`config.mk`:
```
export PLATFORM = ihp-sg13g2
export DESIGN_NAME = nibbler_core
export DESIGN_NICKNAME = d
export VERILOG_FILES = /design/src/rtl/nibbler_pkg.sv /design/src/rtl/nibbler_call_stack.sv /design/src/rtl/nibbler_core.sv
export SDC_FILE = /design/constraint.sdc
export NUM_CORES = 1
export LEC_CHECK = 0
export BUFFER_PORTS_ARGS = -buffer_cell sg13g2_buf_2
export CAP_MARGIN = 20
export CORE_ASPECT_RATIO = 1.1
export CORE_MARGIN = 22
export CORE_UTILIZATION = 60
export CTS_BUF_LIST = sg13g2_buf_8
export CTS_CLUSTER_DIAMETER = 200
export DETAILED_ROUTE_END_ITERATION = 16
export GPL_ROUTABILITY_DRIVEN = 1
export PLACE_DENSITY = 0.86
export SKIP_CTS_REPAIR_TIMING = 1
export SLEW_MARGIN = 20
export SYNTH_ARGS = -nofsm -noshare
export SYNTH_HDL_FRONTEND = slang
export SYNTH_SLANG_ARGS = --single-unit
```
`constraint.sdc`:
```
create_clock -name clk -period 1.7 [get_ports clk]
set_input_delay 0.085 -clock clk [delete_from_list [all_inputs] [get_ports clk]]
set_output_delay 0.085 -clock clk [all_outputs]
set_load 0.01 [all_outputs]
```
`src/rtl/nibbler_pkg.sv`:
```
// Shared types for the nibbler core: opcodes, sequencer states and
// the width derivations used by every nibbler module.
package nibbler_pkg;

    typedef enum logic [3:0] {
        OP_JC, OP_JNC, OP_JZ, OP_JNZ,
        OP_JMP, OP_CALL, OP_RET, OP_LDI,
        OP_LD, OP_ST, OP_ADDI, OP_ADDM,
        OP_CMPI, OP_NANDI, OP_IN, OP_OUT
    } op_t;

    typedef enum logic [1:0] {
        S_FETCH, S_ADDR, S_MEMRD, S_EXEC
    } state_t;

    function automatic int rom_w(input int dw);
        return 4 + dw;
    endfunction

    function automatic int addr_w(input int dw);
        return dw + rom_w(dw);
    endfunction

endpackage

```
`src/rtl/nibbler_call_stack.sv`:
```
// Return-address stack; push when full and pop when empty are ignored,
// the caller flags those as errors.
module nibbler_call_stack #(
    parameter int DEPTH = 4,
    parameter int WIDTH = 12
) (
    input  logic             clk,
    input  logic             reset,
    input  logic             push,
    input  logic             pop,
    input  logic [WIDTH-1:0] push_data,
    output logic             full,
    output logic             empty,
    output logic [WIDTH-1:0] data
);

    localparam int SP_W = $clog2(DEPTH + 1);
    localparam int IDX_W = (DEPTH > 1) ? $clog2(DEPTH) : 1;

    logic [SP_W-1:0]  sp;
    logic [WIDTH-1:0] mem [DEPTH];
    logic [IDX_W-1:0] wr_idx;
    logic [IDX_W-1:0] rd_idx;

    assign full   = (sp == SP_W'(DEPTH));
    assign empty  = (sp == '0);
    assign wr_idx = IDX_W'(sp);
    assign rd_idx = IDX_W'(sp - SP_W'(1));
    assign data   = mem[rd_idx];

    always_ff @(posedge clk) begin
        if (reset) begin
            sp <= '0;
        end else if (push && !full) begin
            sp <= sp + SP_W'(1);
        end else if (pop && !empty) begin
            sp <= sp - SP_W'(1);
        end
    end

    always_ff @(posedge clk) begin
        if (push && !full) begin
            mem[wr_idx] <= push_data;
        end
    end

endmodule

```
`src/rtl/nibbler_core.sv`:
```
// Nibbler accumulator CPU: multi-cycle sequencer, ALU, I/O ports
// and a hardware return stack.
module nibbler_core
    import nibbler_pkg::*;
#(
    parameter int DATA_W = 4,
    parameter int N_IN = 3,
    parameter int N_OUT = 3,
    parameter int STACK_DEPTH = 4,
    localparam int ROM_W = rom_w(DATA_W),
    localparam int ADDR_W = addr_w(DATA_W)
) (
    input  logic                    clk,
    input  logic                    reset,
    output logic [ADDR_W-1:0]       rom_addr,
    input  logic [ROM_W-1:0]        rom_data,
    output logic [ADDR_W-1:0]       ram_addr,
    output logic                    ram_we,
    output logic                    ram_re,
    output logic [DATA_W-1:0]       ram_wdata,
    input  logic [DATA_W-1:0]       ram_rdata,
    input  logic [N_IN*DATA_W-1:0]  in_port,
    output logic [N_OUT*DATA_W-1:0] out_port,
    output logic [N_OUT-1:0]        out_strobe,
    output logic [DATA_W-1:0]       acc,
    output logic                    carry,
    output logic                    zero,
    output logic [1:0]              stk_err
);

    state_t              state, state_d;
    op_t                 op;
    logic [DATA_W-1:0]   opnd;
    logic [ADDR_W-1:0]   pc, target;
    logic [DATA_W-1:0]   acc_q;
    logic                c_q, z_q;
    logic [1:0]          err_q;
    logic [N_OUT*DATA_W-1:0] out_q;
    logic [N_OUT-1:0]    strobe_q;

    logic [DATA_W-1:0]   in_val, addend, nand_v;
    logic [DATA_W:0]     sum;
    logic                taken;
    logic                stk_push, stk_pop, stk_full, stk_empty;
    logic [ADDR_W-1:0]   stk_data;
    op_t                 fetch_op;

    assign fetch_op = op_t'(rom_data[ROM_W-1:DATA_W]);

    always_comb begin
        state_d = state;
        unique case (state)
            S_FETCH: begin
                case (fetch_op)
                    OP_LDI, OP_ADDI, OP_CMPI, OP_NANDI,
                    OP_IN, OP_OUT, OP_RET: state_d = S_EXEC;
                    default:               state_d = S_ADDR;
                endcase
            end
            S_ADDR: begin
                if (op == OP_LD || op == OP_ADDM) state_d = S_MEMRD;
                else                              state_d = S_EXEC;
            end
            S_MEMRD: state_d = S_EXEC;
            S_EXEC:  state_d = S_FETCH;
            default: state_d = S_FETCH;
        endcase
    end

    always_comb begin
        in_val = '0;
        for (int i = 0; i < N_IN; i++) begin
            if (opnd == DATA_W'(i)) in_val = in_port[i*DATA_W +: DATA_W];
        end
        addend = (op == OP_ADDM) ? ram_rdata : opnd;
        sum    = {1'b0, acc_q} + {1'b0, addend};
        nand_v = ~(acc_q & opnd);
        case (op)
            OP_JC:   taken = c_q;
            OP_JNC:  taken = !c_q;
            OP_JZ:   taken = z_q;
            OP_JNZ:  taken = !z_q;
            OP_JMP:  taken = 1'b1;
            default: taken = 1'b0;
        endcase
    end

    assign stk_push = !reset && state == S_EXEC && op == OP_CALL;
    assign stk_pop  = !reset && state == S_EXEC && op == OP_RET;

    nibbler_call_stack #(
        .DEPTH(STACK_DEPTH),
        .WIDTH(ADDR_W)
    ) u_stack (
        .clk      (clk),
        .reset    (reset),
        .push     (stk_push),
        .pop      (stk_pop),
        .push_data(pc),
        .full     (stk_full),
        .empty    (stk_empty),
        .data     (stk_data)
    );

    always_ff @(posedge clk) begin
        if (reset) begin
            state    <= S_FETCH;
            op       <= OP_JC;
            opnd     <= '0;
            pc       <= '0;
            target   <= '0;
            acc_q    <= '0;
            c_q      <= 1'b0;
            z_q      <= 1'b0;
            err_q    <= 2'b00;
            out_q    <= '0;
            strobe_q <= '0;
        end else begin
            state    <= state_d;
            strobe_q <= '0;
            unique case (state)
                S_FETCH: begin
                    op   <= fetch_op;
                    opnd <= rom_data[DATA_W-1:0];
                    pc   <= pc + 1'b1;
                end
                S_ADDR: begin
                    target <= {opnd, rom_data};
                    pc     <= pc + 1'b1;
                end
                S_MEMRD: ;
                S_EXEC: begin
                    case (op)
                        OP_JC, OP_JNC, OP_JZ, OP_JNZ, OP_JMP: begin
                            if (taken) pc <= target;
                        end
                        OP_CALL: begin
                            pc <= target;
                            if (stk_full) err_q[0] <= 1'b1;
                        end
                        OP_RET: begin
                            if (stk_empty) err_q[1] <= 1'b1;
                            else           pc <= stk_data;
                        end
                        OP_LDI: begin
                            acc_q <= opnd;
                            z_q   <= (opnd == '0);
                        end
                        OP_LD: begin
                            acc_q <= ram_rdata;
                            z_q   <= (ram_rdata == '0);
                        end
                        OP_ADDI, OP_ADDM: begin
                            acc_q <= sum[DATA_W-1:0];
                            c_q   <= sum[DATA_W];
                            z_q   <= (sum[DATA_W-1:0] == '0);
                        end
                        OP_CMPI: begin
                            c_q <= (acc_q >= opnd);
                            z_q <= (acc_q == opnd);
                        end
                        OP_NANDI: begin
                            acc_q <= nand_v;
                            z_q   <= (nand_v == '0);
                        end
                        OP_IN: begin
                            acc_q <= in_val;
                            z_q   <= (in_val == '0);
                        end
                        OP_OUT: begin
                            for (int i = 0; i < N_OUT; i++) begin
                                if (opnd == DATA_W'(i)) begin
                                    out_q[i*DATA_W +: DATA_W] <= acc_q;
                                    strobe_q[i] <= 1'b1;
                                end
                            end
                        end
                        default: ;
                    endcase
                end
                default: ;
            endcase
        end
    end

    // Strobes are masked by reset so an in-flight access never lands.
    assign ram_we     = !reset && state == S_EXEC && op == OP_ST;
    assign ram_re     = !reset && state == S_MEMRD;
    assign rom_addr   = pc;
    assign ram_addr   = target;
    assign ram_wdata  = acc_q;
    assign acc        = acc_q;
    assign carry      = c_q;
    assign zero       = z_q;
    assign stk_err    = err_q;
    assign out_port   = out_q;
    assign out_strobe = strobe_q;

endmodule

```
After elaboration in Yosys (flattened, before gate mapping):

Memories as Yosys holds them, arrays and structs flattened.
Index checks and enable logic that the tools add are counted.

* bitwise gates (word level): 4
* equality and inequality tests: 32
* muxes and demuxes: 22
* order comparisons: 1
* add/subtract/negate cells: 4
* reductions and logical operators: 40

Operators by type and width (number)
* equality test 4 bit (second input constant): 13
* case mux 12 bit (3 select lines): 1
* equality test 4 x 3 -> 1 bit (second input constant): 6
* logical NOT 4 bit: 6
* two-way mux 12 bit: 2
* case mux 12 bit (2 select lines): 1
* case mux 4 bit (5 select lines): 1
* two-way mux 4 bit: 4
* AND reduction 3 bit: 5
* adder 12 x 1 -> 12 bit (second input constant): 1
* equality test 4 x 2 -> 1 bit (second input constant): 3
* equality test 4 x 1 -> 1 bit (second input constant): 2
* case mux 2 bit (4 select lines): 1
* logical AND 1 bit: 7
* OR reduction 7 bit: 1
* two-way mux 1 bit: 6
* two-way mux 3 bit: 2
* != test 3 bit (second input constant): 2
* case mux 1 bit (6 select lines): 1
* AND reduction 2 bit: 3
* nonzero test 2 bit: 3
* nonzero test 6 bit: 1
* adder 4 x 4 -> 5 bit: 1
* logical NOT 1 bit: 5
* other kinds (22): 25

* bits in writable memories: 48
* memories kept: 1
* register bits: 60
* output and inout bits: 53

Memories
* u_stack.mem: depth 4, bits a word 12, read ports 1, clocked after memory_dff 0, wr ports 1, RTL line nibbler_call_stack.sv:21 `logic [WIDTH-1:0] mem [DEPTH];`

Logic depth before layout (Yosys ltp):

Gate-level depths: netlist of the first run.

* word-level depth: 6
* depth in mapped cells: 9
* mapped depth without buffers: 7

By module:

Synthesis of the first run repeated with hierarchy kept, for this count alone.

* cell total of the unflattened synthesis: 641
* area total of the unflattened synthesis: 11278.0 µm²

Modules (own cells, without submodules)
* nibbler_core: times used 1, cells an instance 496, seq. area each 2792.4 µm², area an instance 7021.4 µm²
* nibbler_call_stack: times used 1, cells an instance 145, seq. area each 2498.4 µm², area an instance 4256.6 µm²

Worst setup path after synthesis of the first run:

Ideal clock, no wire load.

* kind: flip-flop to flip-flop
* start point: register pc[1], in the netlist rom_addr[1]
* end point: register pc[11], in the netlist rom_addr[11]
* arrival time: 1.195 ns
* cell stages (with the launch flop): 10
* period minus slack after synthesis: 1.318 ns
* path buffers: 2
* setup slack: 0.382 ns
* path through: dfrbpq_1 > buf_4 > and3_1 > and4_1 > buf_2 > and4_1 > and2_1 > o21ai_1 > a221oi_1 > nor2_1

* cells in the longest elaborated chain, start to end: 2

Ends and longest elaborated chain
* start, declared: RTL line nibbler_core.sv:34 `logic [ADDR_W-1:0] pc, target;`
* start signal, assigned: RTL line nibbler_core.sv:125 `pc <= pc + 1'b1;`
* start signal, assigned: RTL line nibbler_core.sv:129 `pc <= pc + 1'b1;`
* start signal, assigned: RTL line nibbler_core.sv:135 `if (taken) pc <= target;`
* adder 12 x 1 -> 12 bit: RTL line nibbler_core.sv:125, nibbler_core.sv:129
* case mux 12 bit (2 select lines): RTL line nibbler_core.sv:121 `unique case (state)`

Every way passes these cells.
A chain may end at the register's enable or synchronous reset.

Final worst setup path of the first run:

* start point: register op[1]
* end point: register acc_q[3], in the netlist acc[3]

* cells in the longest elaborated chain, start to end: 4

Ends and longest elaborated chain
* start, declared: RTL line nibbler_core.sv:32 `op_t op;`
* start signal, assigned: RTL line nibbler_core.sv:123 `op <= fetch_op;`
* equality test 4 bit, on equally long branches: RTL line nibbler_core.sv:75, nibbler_core.sv:133
* two-way mux 4 bit or OR reduction 2 bit (tied branches): RTL line nibbler_core.sv:75, nibbler_core.sv:133
* adder 4 x 4 -> 5 bit or nonzero test 5 bit (tied branches)
* case mux 4 bit (5 select lines) or AND reduction 2 bit (tied branches)
* end signal, assigned: RTL line nibbler_core.sv:146 `acc_q <= opnd;`
* end signal, assigned: RTL line nibbler_core.sv:150 `acc_q <= ram_rdata;`
* end signal, assigned: RTL line nibbler_core.sv:154 `acc_q <= sum[DATA_W-1:0];`
* end, declared: RTL line nibbler_core.sv:35 `logic [DATA_W-1:0] acc_q;`

Several ways; a longest one is shown, not always the timed one.

==> flow_metrics.env, run 1 <==
export IMPL_path_cells="buf_1 -> nand2_1 -> nor2_2 -> mux2_2 -> nor2_1 -> or3_1 -> nand3_1 -> a221oi_1"
export IMPL_cts_inserted_buffers=17
export IMPL_layoutNonFillerInstCount=836
export IMPL_grt_max_degree=17
export IMPL_die_w_um=174
export IMPL_gp_congestion=0.547
export IMPL_crit_fanout=7
export IMPL_synth_common_cells="dfrbpq_1 (108), nand2_1 (90), a21oi_1 (66), mux2_1 (60), buf_1 (38)"
export IMPL_coreArea_um2=18100
export IMPL_final_core_util_pct=70.7
export IMPL_required_ns=1.79
export IMPL_dp_cells=815
export IMPL_die_area_um2=32500
export IMPL_vias_per_cell=6.25
export IMPL_wl_metal3_um=9260
export IMPL_period_needed_ns=1.60
export IMPL_netlist_area_um2=11100
export IMPL_clock_skew_ns=0.00539
export IMPL_post_place_ws_ns=0.132
export IMPL_outcome="complete, but fails checks"
export IMPL_synth_most_common_cell="dfrbpq_1"
export IMPL_fill_cells=834
export IMPL_grt_overflow_total=0
export IMPL_drt_initial_drc_count=390
export IMPL_syn_to_final_growth_pct=14.9
export IMPL_cp_start_kind="flip-flop"
export IMPL_placed_area_um2=12400
export IMPL_syn_avg_cell_area_um2=17.4
export IMPL_io_buffers=78
export IMPL_grt_usage_pct=9.57
export IMPL_row_count=37
export IMPL_ioPinCount=79
export IMPL_drv_slew=0
export IMPL_ys_ff_latch=108
export IMPL_drive_gt1_share_pct=14.0
export IMPL_postLayoutCellArea_um2=12800
export IMPL_vdd_drop_max_uv=4920
export IMPL_seq_area_frac_synth_pct=47.5
export IMPL_cts_root_buf="buf_8"
export IMPL_htree_levels=4
export IMPL_maxCapViolCount=0
export IMPL_p_leak_nw=401
export IMPL_clk_pin_slew_ns=0.03
export IMPL_cts_tree="built"
export IMPL_finalSetupTns_ns=0
export IMPL_setup_ws_ns=0.104
export IMPL_grt_pass1_vias=5210
export IMPL_critical_path_max_stage_delay_ns=0.23
export IMPL_antenna_left=0
export IMPL_power_mw=5.28
export IMPL_die_h_um=187
export IMPL_wl_metal4_um=1200
export IMPL_diodes=0
export IMPL_avgRoutedWirePerCell_um=27.1
export IMPL_finalNetCount=860
export IMPL_first_pass_iters=4
export IMPL_synthCells=639
export IMPL_yosys_warnings=1
export IMPL_hold_viol_final=0
export IMPL_finalCritPeriodShare_pct=93.9
export IMPL_drv_fanout=1
export IMPL_synth_area_leaders="dfrbpq_1 (47%), mux2_1 (9.8%), nand2_1 (5.9%)"
export IMPL_violations="max-fanout violations"
export IMPL_wirelength_um=22600
export IMPL_setup_violations_final=0
export IMPL_path_class="flip-flop to flip-flop"
export IMPL_worstPathArrival_ns=1.68
export IMPL_hold_ws_ns=0.0329
export IMPL_tightest_slew_ns=0.332
export IMPL_synth_largest_area_cell="dfrbpq_1"
export IMPL_metal2_length_um=12200
export IMPL_rsz0062_at_grt="no"
export IMPL_hpwl_um=17800
export IMPL_synth_top_cell_area_share_pct=47.5
export IMPL_multiInputGateArea_um2=5100
export IMPL_antenna_found_initial=0
export IMPL_vias=5224
export IMPL_grt_first_pass_wirelength_um=35500
export IMPL_timing_fmax_mhz=627
export IMPL_ys_flop_type="dfrbpq_1"
export IMPL_slew_headroom_pct=86.8
export IMPL_cts_sinks=108
export IMPL_power_density_nw_per_um2=412
export IMPL_seq_area_um2=5290
export IMPL_start_util_pct=61.5
export IMPL_clkLatencyLatePin_ns=0.23
export IMPL_drc=0
export IMPL_endpoint_kind="flip-flop"
export IMPL_synthDistinctLibCells=39
export IMPL_clockBufferDepth=2
export IMPL_cp_slowest_cell="mux2_2"
export IMPL_hp_class="primary input to flip-flop"
export IMPL_n_tap_cell=0
final timing paths:
check | start | endpoint | slack, ns | depth (start not counted)
min | rom_data[1] | ram_addr[1] | 0.03 | 3
min reg2reg | u_stack.mem[3][7] | u_stack.mem[3][7] | 0.29 | 2
max reg2reg | op[1] | acc[3] | 0.10 | 8
max | op[1] | acc[3] | 0.10 | 8
power breakdown:
| part | total (mW) | internal, mW | switching, mW |
|---|---|---|---|
| logic | 0.404 | 0.145 | 0.259 |
| registers | 3.54 | 3.50 | 0.0405 |
| clock network | 1.33 | 0.736 | 0.597 |
metal layers:
layer	GRT usage, %	share of wire [%]	vias to the layer above
Metal2	26.2	54	2412
Metal4	0.259	5.3	2
Metal1	-	-	2591
Metal3	13.6	41	219
Metal5	0	0.0088	-
critical path: cells and delay by family, from the launching register on:
| family | cells | cell delay (ns) |
|---|---|---|
| simple gates | 5 | 0.69 |
| flops | 1 | 0.20 |
| buf+inv | 1 | 0.17 |
| mux | 1 | 0.23 |
| compound gates | 1 | 0.15 |
layout make-up:
cell class / instances / area share (%)
clock buffer: 17 / 3.13
sequential: 108 / 41.3
multi-input combinational: 452 / 39.8
inverter: 15 / 0.637
tie: 108 / 6.12
clock inverter: 4 / 0.170
timing repair buffer: 132 / 8.81
kinds of logic after synthesis:
kind of cell	Yosys count	synth area share [%]
AOI/OAI and AO/OA	128	11.4
muxes	74	14.2
other	1	0.0651
xor gates and xnor gates	9	1.17
and+or+nand+nor	241	18.9
buffers and inverters	78	6.76
DFF	108	47.5
registers in the layout (all words and copies together) (netlist names):
signal and flops:
u_stack.mem 48, out_port 12, ram_addr 12, rom_addr 12, acc 4, op 4, opnd 4, out_strobe 3
u_stack.sp 3, state 2, stk_err 2, carry 1, zero 1
cell usage in the layout (no fill, tap or decap), drive strengths merged, types with 4 or more instances in the layout:
cell      n
a221oi   14
and2     17
xor2      5
a21o      4
a22oi    12
o21ai    32
nand3     7
tiehi   108
nor2     37
nor2b    18
inv      19
nor4     10
or2      10
and4      6
nand2    94
mux2     62
nand2b   16
a21oi    66
nor3     17
xnor2     4
dfrbpq  108
mux4     12
buf     149
(Power assumes the default switching activity.)
==> run 2: changes to the inputs <==
--- a/config.mk
+++ b/config.mk
@@ -15,6 +15,7 @@
 export DETAILED_ROUTE_END_ITERATION = 16
 export GPL_ROUTABILITY_DRIVEN = 1
 export PLACE_DENSITY = 0.86
+export RECOVER_POWER = 100
 export SKIP_CTS_REPAIR_TIMING = 1
 export SLEW_MARGIN = 20
 export SYNTH_ARGS = -nofsm -noshare
==> run 2 against run 1 <==
The flow still finishes with violations (max-fanout violations). Worst hold slack worse by 0.0020 ns. Non-clock buffer count unchanged. Die area is the same. Count of clock-buffer cells in the layout is the same. Clock skew about the same. Clock power about the same. Largest cell class unchanged.
==> flow_metrics.env, run 2 (same netlist as run 1, synthesis figures left out) <==
export IMPL_antenna_found_initial=0
export IMPL_largest_reg_flops=48
export IMPL_path_class="flip-flop to flip-flop"
export IMPL_finalSetupTns_ns=0
export IMPL_violations="max-fanout violations"
export IMPL_min_path_cells=3
export IMPL_die_h_um=187
export IMPL_p_leak_nw=399
export IMPL_cts_tree="built"
export IMPL_power_density_nw_per_um2=415
export IMPL_setup_violations_final=0
export IMPL_rsz0062_at_grt="no"
export IMPL_clockBufferDepth=2
export IMPL_clkLatencyLatePin_ns=0.23
export IMPL_clk_pin_slew_ns=0.03
export IMPL_first_pass_iters=4
export IMPL_start_util_pct=61.5
export IMPL_antenna_left=0
export IMPL_avgRoutedWirePerCell_um=26.9
export IMPL_drc=0
export IMPL_timing_fmax_mhz=628
export IMPL_finalCritPeriodShare_pct=93.7
export IMPL_worst_r2r_endpoint="u_stack.mem[2][10]"
export IMPL_final_core_util_pct=70.0
export IMPL_hpwl_um=17800
export IMPL_maxCapViolCount=0
export IMPL_grt_usage_pct=9.57
export IMPL_rr_worst_depth=6
export IMPL_hold_viol_final=0
export IMPL_row_count=37
export IMPL_crit_fanout=8
export IMPL_drive_gt1_share_pct=6.94
export IMPL_htree_levels=4
export IMPL_coreArea_um2=18100
export IMPL_required_ns=1.81
export IMPL_die_area_um2=32500
export IMPL_hold_start="rom_data[1]"
export IMPL_r2r_slack_ns=0.11
export IMPL_cts_inserted_buffers=17
export IMPL_period_needed_ns=1.59
export IMPL_gp_congestion=0.547
export IMPL_vias_per_cell=6.21
export IMPL_io_buffers=78
export IMPL_hold_ws_ns=0.0309
export IMPL_clock_skew_ns=0.00529
export IMPL_drv_slew=0
export IMPL_die_w_um=174
export IMPL_grt_max_degree=17
export IMPL_cp_start_kind="flip-flop"
export IMPL_syn_to_final_growth_pct=13.8
export IMPL_slew_headroom_pct=86.5
export IMPL_finalNetCount=860
export IMPL_drv_fanout=1
export IMPL_grt_pass1_vias=5210
export IMPL_vias=5191
export IMPL_top_register="u_stack.mem"
export IMPL_endpoint_kind="flip-flop"
export IMPL_outcome="complete, but fails checks"
export IMPL_cts_root_buf="buf_8"
export IMPL_tightest_slew_ns=0.339
export IMPL_wirelength_um=22500
export IMPL_ioPinCount=79
export IMPL_worstPathArrival_ns=1.70
export IMPL_vdd_drop_max_uv=5650
export IMPL_drt_initial_drc_count=386
export IMPL_grt_first_pass_wirelength_um=35500
export IMPL_reg2reg_from="op[0]"
export IMPL_mostFrequentLayoutCells="dfrbpq_1 (108), tiehi (108), buf_1 (103)"
export IMPL_holdPathEnd="ram_addr[1]"
export IMPL_diodes=0
export IMPL_n_tap_cell=0
export IMPL_cts_sinks=108
export IMPL_grt_overflow_total=0
export IMPL_hp_class="primary input to flip-flop"
run 2: cell count changes in the layout (fill, tap and decap cells not counted):
cell / change
buf_1: +54
buf_2: -53
and2_1: +1
and2_2: -1
buf_4: -1
mux2_1: +1
mux2_2: -1
nand2b_1: +1
nand2b_2: -1
nor2_1: +1
nor2_2: -1
nor3_1: +1
nor3_2: -1
run 2: cell type report:
| class | count | area [µm²] |
|---|---|---|
| fillers | 869 | 5440 |
| clock inverters | 4 | 21.8 |
| flip-flops and latches | 108 | 5290 |
| repair buffers | 132 | 1030 |
| multi-input cells | 452 | 5080 |
| tie cells | 108 | 784 |
| inverters | 15 | 81.6 |
| clock buffers | 17 | 401 |
run 2: report_power, final:
part,internal (mW),switching [mW]
combinational,0.137,0.257
clock,0.736,0.597
sequential,3.50,0.0401
run 2: routing by layer:
metal / routed length, µm / vias up / global-route usage [%]
Metal5: 2 / - / 0
Metal4: 1190 / 2 / 0.259
Metal3: 9290 / 202 / 13.6
Metal2: 12000 / 2395 / 26.2
Metal1: - / 2592 / -
run 2: critical path: stages, from the launching register on:
cell and delay [ns]:
dfrbpq_1 0.25, nand2b_1 0.16, nor4_2 0.31, and2_1 0.20, nor2b_2 0.23, buf_8 0.15, mux2_1 0.16
run 2: worst max path at each step:
stage | from | endpoint | slack, ns | depth (start not counted)
2_1_floorplan | rom_addr[1] | rom_addr[11] | 0.38 | 9
3_3_place_gp | u_stack.sp[1] | rom_addr[2] | 0.22 | 8
3_5_place_dp | op[1] | acc[1] | 0.13 | 8
4_1_cts | op[1] | acc[1] | 0.13 | 8
5_1_grt | op[1] | rom_addr[1] | 0.02 | 8
6_report | op[0] | u_stack.mem[2][10] | 0.11 | 6
run 2: metrics by stage:
stage / power [mW] / std cells / instance area (µm²) / worst slack [ns]
3_3_place_gp: 3.95 / 815 / 12400 / 0.219
6_report: 5.27 / 836 / 12700 / 0.108
3_5_place_dp: 3.96 / 815 / 12400 / 0.132
2_1_floorplan: 3.87 / 746 / 11900 / 0.382
5_1_grt: 5.42 / 836 / 12700 / 0.0162
4_1_cts: 5.29 / 836 / 12800 / 0.131
==> run 3: changes to the inputs <==
--- a/config.mk
+++ b/config.mk
@@ -14,7 +14,7 @@
 export CTS_CLUSTER_DIAMETER = 200
 export DETAILED_ROUTE_END_ITERATION = 16
 export GPL_ROUTABILITY_DRIVEN = 1
-export PLACE_DENSITY = 0.86
+export PLACE_DENSITY = 0.84
 export RECOVER_POWER = 100
 export SKIP_CTS_REPAIR_TIMING = 1
 export SLEW_MARGIN = 20
==> run 3 against run 2 <==
The flow still finishes with violations (max-fanout violations). Sequential share of layout area down 0.10 points. Fmax down 0.26%. Via count fell by 1.5%. Clock skew rose by 0.0017 ns. Power is essentially flat.
==> flow_metrics.env, run 3 (same netlist as run 1, synthesis figures left out) <==
export IMPL_finalCritPeriodShare_pct=93.9
export IMPL_clockBufferDepth=2
export IMPL_vias=5115
export IMPL_drt_initial_drc_count=385
export IMPL_p_leak_nw=388
export IMPL_avgRoutedWirePerCell_um=25.6
export IMPL_grt_max_degree=17
export IMPL_power_density_nw_per_um2=414
export IMPL_post_place_ws_ns=0.164
export IMPL_first_pass_iters=4
export IMPL_vias_per_cell=6.09
export IMPL_tightest_slew_ns=0.321
export IMPL_grt_first_pass_wirelength_um=33900
export IMPL_r2r_slack_ns=0.10
export IMPL_rr_worst_depth=9
export IMPL_crit_fanout=8
export IMPL_path_class="flip-flop to flip-flop"
export IMPL_cts_root_buf="buf_8"
export IMPL_cp_start_kind="flip-flop"
export IMPL_power_mw=5.27
export IMPL_rsz0062_at_grt="no"
export IMPL_die_w_um=174
export IMPL_clock_skew_ns=0.00700
export IMPL_cts_tree="built"
export IMPL_top_register="u_stack.mem"
export IMPL_crit_path_end="acc[2]"
export IMPL_reg2reg_from="op[1]"
export IMPL_syn_to_final_growth_pct=14.1
export IMPL_drv_fanout=1
export IMPL_final_core_util_pct=70.2
export IMPL_violations="max-fanout violations"
export IMPL_largest_reg_flops=48
export IMPL_ioPinCount=79
export IMPL_row_count=37
export IMPL_cts_sinks=108
export IMPL_hp_class="primary input to flip-flop"
export IMPL_io_buffers=78
export IMPL_cts_inserted_buffers=17
export IMPL_outcome="complete, but fails checks"
export IMPL_startpoint="op[1]"
export IMPL_grt_usage_pct=9.12
export IMPL_wirelength_um=21500
export IMPL_worstPathArrival_ns=1.71
export IMPL_worst_r2r_endpoint="acc[2]"
export IMPL_mostFrequentLayoutCells="dfrbpq_1 (108), tiehi (108), buf_1 (103)"
export IMPL_htree_levels=4
export IMPL_n_tap_cell=0
export IMPL_finalSetupTns_ns=0
export IMPL_grt_pass1_vias=5068
export IMPL_period_needed_ns=1.60
export IMPL_setup_ws_ns=0.104
export IMPL_maxCapViolCount=0
export IMPL_clk_pin_slew_ns=0.03
export IMPL_vdd_drop_max_uv=4980
export IMPL_diodes=0
export IMPL_start_util_pct=61.5
export IMPL_endpoint_kind="flip-flop"
export IMPL_setup_violations_final=0
export IMPL_hpwl_um=17200
export IMPL_die_h_um=187
export IMPL_drv_slew=0
export IMPL_antenna_found_initial=0
export IMPL_gp_congestion=0.524
export IMPL_timing_fmax_mhz=626
export IMPL_slew_headroom_pct=87.2
export IMPL_finalNetCount=864
export IMPL_coreArea_um2=18100
export IMPL_antenna_left=0
export IMPL_drive_gt1_share_pct=7.38
export IMPL_required_ns=1.81
export IMPL_drc=0
export IMPL_hold_viol_final=0
export IMPL_die_area_um2=32500
export IMPL_clkLatencyLatePin_ns=0.23
export IMPL_grt_overflow_total=0
## run 3: how the worst min path moves through the flow
stage | start | slack (ns) | depth (start not counted) | to
detailed placement | rom_data[2] | 0.27 | 3 | opnd[2]
finish | rom_data[2] | 0.03 | 3 | opnd[2]
global placement | rom_data[2] | 0.26 | 3 | ram_addr[2]
CTS | rom_data[2] | 0.02 | 3 | opnd[2]
floorplan | rom_data[4] | 0.19 | 2 | op[0]
global route | rom_data[2] | 0.03 | 3 | ram_addr[2]
## run 3: worst max-delay path, stage by stage, from the launching register on
cell and delay (ns):
dfrbpq_1 0.21, buf_1 0.15, buf_1 0.19, nor2b_1 0.22, a21o_1 0.12, a22oi_1 0.09
nand2b_1 0.19, or2_1 0.14, a221oi_1 0.09, nor3_1 0.07
## run 3: stage by stage
step / hold WS, ns / std cells / instance area [µm²]
after CTS: 0.0218 / 840 / 12900
after detailed placement: 0.272 / 819 / 12400
after global routing: 0.0288 / 840 / 12700
after global placement: 0.265 / 819 / 12400
after floorplan: 0.191 / 746 / 11900
final: 0.0341 / 840 / 12700
## run 3: area by class of cell
cell class / count / area (µm²)
sequential: 108 / 5290
timing repair buffer: 136 / 1060
clock buffer: 17 / 401
fill: 911 / 5410
clock inverter: 4 / 21.8
multi-input combinational: 452 / 5070
inverter: 15 / 81.6
tie: 108 / 784
## run 3: power breakdown
| group | internal [mW] | total [mW] | switching (mW) |
|---|---|---|---|
| clock network | 0.736 | 1.34 | 0.600 |
| logic | 0.140 | 0.392 | 0.252 |
| registers | 3.50 | 3.54 | 0.0394 |
| total | 4.38 | 5.27 | 0.892 |
## run 3: layer usage
layer	wire length (µm)	track usage [%]
Metal2	11800	25.1
Metal3	8650	12.9
Metal4	1050	0.259
Metal5	12	0
